==> src/rtl/dct_pkg.sv <==
// dct_pkg: lifting constants, default widths and output lane order shared by the DCT row pipe
package dct_pkg;
  localparam int IN_W_DEF = 11;
  localparam int FRAC_DEF = 4;
  localparam int OUT_W_DEF = 14;
  localparam int K38_M = 3;
  localparam int K38_S = 3;
  localparam int K58_M = 5;
  localparam int K58_S = 3;
  localparam int K78_M = 7;
  localparam int K78_S = 3;
  localparam int K18_S = 3;
  localparam int K12_S = 1;
  localparam int PERM [8] = '{0, 7, 3, 6, 1, 5, 2, 4};
endpackage

==> src/rtl/dct_round_sat.sv <==
// dct_round_sat: round half up by FRAC bits, then clip to OUT_W signed with a clip flag
module dct_round_sat #(
  parameter int FRAC = 4,
  parameter int INT_W = 19,
  parameter int OUT_W = 14
) (
  input  logic signed [INT_W-1:0] e_i,
  output logic signed [OUT_W-1:0] y_o,
  output logic                    sat_o
);
  localparam int QW = INT_W - FRAC + 1;
  localparam logic signed [QW-1:0] MAXV = QW'((2 ** (OUT_W - 1)) - 1);
  localparam logic signed [QW-1:0] MINV = -MAXV - QW'(1);
  logic signed [INT_W:0] sum;
  logic signed [QW-1:0] q;
  logic hi, lo;
  assign sum = (INT_W+1)'(e_i) + (INT_W+1)'(2 ** (FRAC - 1));
  assign q = QW'(sum >>> FRAC);
  assign hi = q > MAXV;
  assign lo = q < MINV;
  assign y_o = hi ? MAXV[OUT_W-1:0] : lo ? MINV[OUT_W-1:0] : q[OUT_W-1:0];
  assign sat_o = hi | lo;
endmodule

==> src/rtl/dct8_row_pipe.sv <==
// dct8_row_pipe: five-stage lifting 8-point DCT on one row per cycle, global-enable valid/ready stall
module dct8_row_pipe
  import dct_pkg::*;
#(
  parameter int IN_W = IN_W_DEF,
  parameter int FRAC = FRAC_DEF,
  parameter int OUT_W = OUT_W_DEF,
  parameter int INT_W = IN_W + FRAC + 4
) (
  input  logic                    i_clk,
  input  logic                    i_rst,
  input  logic                    i_valid,
  output logic                    o_ready,
  input  logic signed [IN_W-1:0]  i_data0,
  input  logic signed [IN_W-1:0]  i_data1,
  input  logic signed [IN_W-1:0]  i_data2,
  input  logic signed [IN_W-1:0]  i_data3,
  input  logic signed [IN_W-1:0]  i_data4,
  input  logic signed [IN_W-1:0]  i_data5,
  input  logic signed [IN_W-1:0]  i_data6,
  input  logic signed [IN_W-1:0]  i_data7,
  output logic                    o_valid,
  input  logic                    i_ready,
  output logic signed [OUT_W-1:0] o_data0,
  output logic signed [OUT_W-1:0] o_data1,
  output logic signed [OUT_W-1:0] o_data2,
  output logic signed [OUT_W-1:0] o_data3,
  output logic signed [OUT_W-1:0] o_data4,
  output logic signed [OUT_W-1:0] o_data5,
  output logic signed [OUT_W-1:0] o_data6,
  output logic signed [OUT_W-1:0] o_data7,
  output logic                    o_sat
);
  typedef logic signed [INT_W-1:0] w_t;
  localparam int PW = INT_W + 3;
  // constant multiply by 3/5/7 as shift-add, kept 3 bits wider so the product cannot wrap before the shift
  function automatic w_t kmul(input w_t x, input int m, input int s);
    logic signed [PW-1:0] xw, p;
    xw = PW'(x);
    p = (m == 7) ? (xw <<< 3) - xw : (m == 5) ? (xw <<< 2) + xw : (xw <<< 1) + xw;
    return w_t'(p >>> s);
  endfunction
  w_t x [8];
  w_t a_d [8], a_q [8], b_d [8], b_q [8], c_d [8], c_q [8], d_d [8], d_q [8], e [8];
  logic signed [OUT_W-1:0] y_rs [8], y_q [8];
  logic [7:0] sat_rs;
  logic [3:0] v_q;
  logic o_valid_q, sat_q, en;
  assign en = !o_valid_q || i_ready;
  assign o_ready = en;
  assign x[0] = w_t'(i_data0);
  assign x[1] = w_t'(i_data1);
  assign x[2] = w_t'(i_data2);
  assign x[3] = w_t'(i_data3);
  assign x[4] = w_t'(i_data4);
  assign x[5] = w_t'(i_data5);
  assign x[6] = w_t'(i_data6);
  assign x[7] = w_t'(i_data7);
  always_comb begin
    for (int i = 0; i < 4; i++) begin
      a_d[i] = x[i] + x[7-i];
      a_d[7-i] = x[i] - x[7-i];
    end
    b_d[0] = (a_q[0] + a_q[3]) <<< FRAC;
    b_d[1] = (a_q[1] + a_q[2]) <<< FRAC;
    b_d[2] = (a_q[1] - a_q[2]) <<< FRAC;
    b_d[3] = (a_q[0] - a_q[3]) <<< FRAC;
    b_d[4] = a_q[4] <<< FRAC;
    b_d[5] = a_q[5] <<< FRAC;
    b_d[6] = (a_q[6] <<< FRAC) + kmul(a_q[5] <<< FRAC, K38_M, K38_S);
    b_d[7] = a_q[7] <<< FRAC;
    c_d[0] = b_q[0] + b_q[1];
    c_d[1] = b_q[1];
    c_d[2] = b_q[2] - kmul(b_q[3], K38_M, K38_S);
    c_d[3] = b_q[3];
    c_d[4] = b_q[4];
    c_d[5] = kmul(b_q[6], K58_M, K58_S) - b_q[5];
    c_d[6] = b_q[7] - b_q[6];
    c_d[7] = b_q[6] + b_q[7];
    d_d = c_q;
    d_d[1] = (c_q[0] >>> K12_S) - c_q[1];
    d_d[3] = c_q[3] + kmul(c_q[2], K38_M, K38_S);
    d_d[4] = c_q[4] + c_q[5] - (c_q[7] >>> K18_S);
    d_d[5] = c_q[4] - c_q[5] + kmul(c_q[6], K78_M, K78_S);
    e = d_q;
    e[6] = d_q[6] - (d_q[5] >>> K12_S);
  end
  for (genvar k = 0; k < 8; k++) begin : g_rs
    dct_round_sat #(.FRAC(FRAC), .INT_W(INT_W), .OUT_W(OUT_W)) u_rs (
      .e_i(e[k]), .y_o(y_rs[k]), .sat_o(sat_rs[k])
    );
  end
  always_ff @(posedge i_clk) begin
    if (i_rst) begin
      v_q <= '0;
      o_valid_q <= 1'b0;
      sat_q <= 1'b0;
      a_q <= '{default: '0};
      b_q <= '{default: '0};
      c_q <= '{default: '0};
      d_q <= '{default: '0};
      y_q <= '{default: '0};
    end else if (en) begin
      v_q <= {v_q[2:0], i_valid};
      o_valid_q <= v_q[3];
      sat_q <= v_q[3] && |sat_rs;
      a_q <= a_d;
      b_q <= b_d;
      c_q <= c_d;
      d_q <= d_d;
      for (int j = 0; j < 8; j++) y_q[j] <= y_rs[PERM[j]];
    end
  end
  assign o_valid = o_valid_q;
  assign o_sat = sat_q;
  assign o_data0 = y_q[0];
  assign o_data1 = y_q[1];
  assign o_data2 = y_q[2];
  assign o_data3 = y_q[3];
  assign o_data4 = y_q[4];
  assign o_data5 = y_q[5];
  assign o_data6 = y_q[6];
  assign o_data7 = y_q[7];
endmodule

==> config.mk <==
export PLATFORM = asap7
export DESIGN_NAME = dct8_row_pipe
export DESIGN_NICKNAME = d
export VERILOG_FILES = /design/src/rtl/dct_pkg.sv /design/src/rtl/dct_round_sat.sv /design/src/rtl/dct8_row_pipe.sv
export SDC_FILE = /design/constraint.sdc
export NUM_CORES = 2
export LEC_CHECK = 0
export BUFFER_PORTS_ARGS = -buffer_cell BUFx2_ASAP7_75t_R
export CAP_MARGIN = 20
export CORE_MARGIN = 1
export CORE_UTILIZATION = 45
export CORNER = BC
export CTS_CLUSTER_SIZE = 40
export DETAILED_ROUTE_END_ITERATION = 8
export PLACE_DENSITY = 0.67
export SYNTH_ARGS = -nofsm -noshare
export SYNTH_HDL_FRONTEND = slang
export SYNTH_SLANG_ARGS = --single-unit
==> constraint.sdc <==
# times in ps, capacitances in fF
create_clock -name i_clk -period 500 [get_ports i_clk]
set_clock_uncertainty 5 [all_clocks]
set_input_delay 125 -clock i_clk [delete_from_list [all_inputs] [get_ports i_clk]]
set_output_delay 125 -clock i_clk [all_outputs]
set_load 1 [all_outputs]
# == After elaboration in Yosys (flattened, before gate mapping) ==
# Index checks and enable logic that the tools add are counted.
# op_classes
add_sub_neg,38
n_lt_le_gt_ge,16
n_mux,16
n_bitwise,8
reduce_logical,4
# op_table
cell,count
$mux W14,16
$add A19 B5 Y20 const B,8
$gt A16 B14 Y1 const B,8
$lt A16 B14 Y1 const B,8
$add A11 B11 Y12,4
$sub A11 B11 Y12,4
$add A20 B19 Y21,2
$add A19 B19 Y19,2
$sub A16 B19 Y19,2
$sub A19 B16 Y19,2
$sub A19 B18 Y19,2
$add A12 B12 Y13,2
$sub A12 B12 Y13,2
$add A21 B19 Y22,1
$sub A22 B19 Y22,1
$add A16 B19 Y19,1
$add A19 B16 Y19,1
$add A19 B18 Y19,1
$sub A18 B19 Y19,1
$add A17 B16 Y18,1
$add A16 B15 Y17,1
$or A1 B1 Y1,8
$reduce_or A8 Y1,1
$logic_and A1 B1 Y1,1
2 further kinds,2
# word_totals
reg_bits,618
in_bits,92
out_inout_bits,115
word_cells,125

# == Longest topological paths before layout ==
# depth
ltp_word,6
ltp_mapped,22
depth_no_buf,21

# == By module ==
# Synthesis repeated with hierarchy kept, for this count alone.
# unflattened
hier_cells,4597
hier_area_um2,584.891
# modules_own_cells
mod,n_inst,cells_each,area_per_inst_um2,seq_area_each_um2
dct8_row_pipe,1,4077,526.805,164.754
dct_round_sat,8,65,7.261,0.000

# == Worst setup path before layout ==
# Ideal clock, no wire load.
# synth_path
path_type,reg-to-reg
from,reg b_q[22] (netlist name)
to,reg c_q[54] (netlist name)
setup_ps,15.2
arrival_ps,476.9
required_ps,479.8
path_slack_ps,2.9
path_stages_with_launch,21
path_buffers,1
period_less_slack_ps,497.1
cell_sequence,DFFHQNx1 -> BUFx2 -> NOR2x1 -> FAx1 -> MAJx2 -> MAJx2 -> XNOR2x2 -> NOR2x1 -> FAx1 -> OA211x2 -> AO211x2 -> AO221x1 -> AOI22x1 -> AO32x1 -> OA31x2 -> OR3x1 -> MAJx2 -> AO21x2 -> FAx1 -> OR2x2 -> OA211x2
# synth_lines
element,line_no,text
"start, declared",dct8_row_pipe.sv:44,"w_t a_d [8], a_q [8], b_d [8], b_q [8], c_d [8], c_q [8], d_d [8], d_q [8], e [8];"
"start signal, assigned",dct8_row_pipe.sv:99,b_q <= '{default: '0};
"start signal, assigned",dct8_row_pipe.sv:108,b_q <= b_d;
"end signal, assigned",dct8_row_pipe.sv:100,c_q <= '{default: '0};
"end signal, assigned",dct8_row_pipe.sv:109,c_q <= c_d;
"end, declared",dct8_row_pipe.sv:44,

==> reports/results.txt <==
status - finished clean
Synth Register Bits - 554
part of the cycle the worst path needs - 96.2%
clock buffer depth - 3
WL M4 - 914 um
Unique masters post-synth - 48
fmax - 2080 MHz
Tot Pwr - 12.3 mW
share of the synthesized area in the top cell type - 29.2%
unrepaired setup endpoints after global routing - false
initial cell density of the core - 45.4%
die area - 1380 um^2
Critical Path AT - 546 ps
number of global-route vias before repair - 31200
Syn Std Cell Area - 554 um^2
CP delay by family, top - compound AO/OA/AOI/OAI gates
share of layout cells above drive strength 1 - 43.0%
drt first-iter violations - 1232
final WL - 11.2 mm
clk sinks - 554
FF-to-FF Start - b_q[42]
Synth warnings - 1
wl on M2 - 5.03 mm
Seq/Total Area, Yosys - 29.2%
Worst Setup SP - b_q[42]
Min Clock Period, post-route - 481 ps
worst vdd ir - 13600 uV
Remaining Overflow, GRT - 0
Final Slew Violations - 0
CP max stage delay - 50 ps
post-place instance area - 564 um^2
syn avg cell area - 0.129 um^2
Root Buffer - BUFx8
Hold Crit Class - reg2reg
die span in y - 37.1 um
final HPWL from detailed placement - 8.72 mm
DRT Pass-1 Iters - 5
critical path, cell by cell - NOR2x1, FAx1, MAJx2, MAJx2, XNOR2x2, NOR2x1, FAx1, OA211x2, AO211x2, AO221x1, AOI22x1, AO32x1, OA31x2, OR3x1, MAJx2, AO21x2, FAx1, OR2x2, OA211x2
Die Wd - 37.1 um
Routed wire per std cell - 2.41 um
Worst Setup End Kind - register
setup violators final - 0
RR Endpoint - c_q[54]
CTS tree - done
Main synth FF type - DFFHQNx1
R2R depth - 19
DRC Markers - 0
Hold Crit Depth - 2
Lkg Pwr - 401 nW
clock-pin slew on the worst setup and hold paths - 20 ps
top-level I/O count - 207
slew margin rel. - 8.64%
core area - 1220 um^2
Async S/R FF share, synth - 0%
Num CTS Buffers - 31
drt via density - 7.83
Pwr Density - 21300 nW/um^2
Final GP Congestion - 0.589
synthesized netlist cell count - 4284
Yosys top cell by area - DFFHQNx1
Max Cap Viol - 0
CTS resizes - 0
Synth area leaders - DFFHQNx1, OA211x2, XNOR2x2
final hold vios - 0
P&R area growth vs syn - 4.65%
Final Util - 47.5%
Critical Path Fanout Max - 5
first-pass GRT wire length - 17.2 mm
Crit-path slowest cell - DFFHQNx1
worst-margin pin slew - 292 ps
Net Count, Synth - 4539
critical path depth - 19
n_diodes - 0
row cnt - 129
routed vias - 36400
pin count of the biggest net entering global routing - 185
critical path class - reg2reg
crit path buf inv count - 0
Final TNS setup - 0 ps
reg-to-reg slack, setup - 19 ps
worst hold slack - 34.6 ps
CP required - 565 ps
gr usage total - 9.47%
post-route ant nets - 0
M3 wire len - 5.08 mm
# H-tree levels - 1
post-route design area - 580 um^2
startpoint types - register
layout net count - 4561
Port Buffers - 206
clock latency on the worst-skew pair - 83 ps
Worst Setup EP - c_q[54]
-- kinds of logic (layout without fill, tap and decap cells) --
group | Yosys count | count (layout) | synth area share [%]
AOI/OAI and AO/OA | 1063 | 1063 | 22.9
and+or+nand+nor | 1004 | 1004 | 16.4
buffers and inverters | 882 | 927 | 8.63
DFF | 554 | 554 | 29.2
xor gates and xnor gates | 426 | 426 | 12.3
adders and majority gates | 355 | 355 | 10.6
-- area by class of cell --
| class | count | area (um^2) |
|---|---|---|
| Multi-Input combinational cell | 2848 | 345 |
| Fill cell | 5994 | 641 |
| Inverter | 593 | 26.0 |
| Timing Repair Buffer | 278 | 22.6 |
| Clock buffer | 45 | 13.3 |
| Clock inverter | 11 | 2.13 |
| Tap cell | 323 | 9.42 |
| Sequential cell | 554 | 162 |
-- state kept, by name, summed over array words and instances, names as in the netlist --
signal and cells:
o_data2 14, o_data7 14, o_data5 14, o_valid 1, d_q 126, o_data4 14, o_sat 1, v_q 4
o_data0 14, o_data1 14, b_q 101, o_data6 14, a_q 92, o_data3 14, c_q 117
-- placed cells by master (no fill, tap or decap), types with 11 or more instances in the layout --
cell type / n
OR3x1: 104
DFFHQNx1: 554
BUFx16f: 28
OR5x1: 14
NOR3x1: 18
OA211x2: 473
XNOR2x2: 290
OR4x1: 21
AOI21x1: 40
AO221x1: 49
MAJx2: 192
AND3x1: 66
BUFx3: 55
XOR2x2: 133
BUFx6f: 16
OA31x2: 12
AND4x1: 11
NOR2x1: 81
INVx1: 590
AND2x2: 132
OA21x2: 141
NAND2x1: 434
OAI21x1: 71
AO21x1: 156
FAx1: 163
AOI221x1: 18
AO211x2: 14
BUFx2: 206
AOI211x1: 17
AO22x1: 18
OR2x2: 105
-- routing by layer --
metal  GRT usage (%)  up-vias  part of all wire [%]
M1                 -    14000                     -
M2              26.0    20700                    45
M3              17.3     1589                    45
M4              1.93      130                   8.2
M5              1.12        0                   1.6
M6                 0        0                     0
M7                 0        -                     0
-- power by group --
part	leakage (nW)	switching, mW	internal [mW]
registers	89.3	0.536	2.43
clock network	14.5	0.654	0.792
logic	297	3.36	4.56
-- cell usage after synthesis (all sizes together), types with 71 or more instances --
cell type / instances
OR3: 104
INV: 593
AND2: 133
FA: 163
MAJ: 192
AO21: 158
BUF: 289
XOR2: 133
DFFHQN: 554
NAND2: 434
XNOR2: 293
OA21: 141
OR2: 105
OAI21: 71
OA211: 473
NOR2: 82
-- per-stage QoR --
step                std cells  setup slack (ps)
finish                   4652              19.0
global route             4652              1.38
CTS                      4650              10.3
detailed placement       4594              4.27
global placement         4594              5.74
floorplan                4284              2.90
-- worst min-delay path by stage --
stage / from / slack (ps) / end
3_5_place_dp: o_data3[0] / 37 / o_data3[0]
3_3_place_gp: o_data3[10] / 37 / o_data3[10]
2_1_floorplan: v_q[3] / 33 / o_valid
6_report: a_q[68] / 35 / b_q[72]
4_1_cts: a_q[68] / 36 / b_q[72]
5_1_grt: a_q[68] / 37 / b_q[72]
-- worst reg2reg max path, stage by stage (launching register included) --
cell and delay (ps):
DFFHQNx1 50, NOR2x1 15, FAx1 26, MAJx2 24, MAJx2 18, XNOR2x2 27
NOR2x1 11, FAx1 20, OA211x2 34, AO211x2 17, AO221x1 28, AOI22x1 17
AO32x1 29, OA31x2 25, OR3x1 18, MAJx2 22, AO21x2 16, FAx1 28
OR2x2 20, OA211x2 19
-- what timing repair did --
action / 4_1_cts / 5_1_grt
hold buffers: 0 / 0
setup endpoints to repair: 0 / 1
setup buffers: 0 / 2
(Power assumes the default switching activity.)
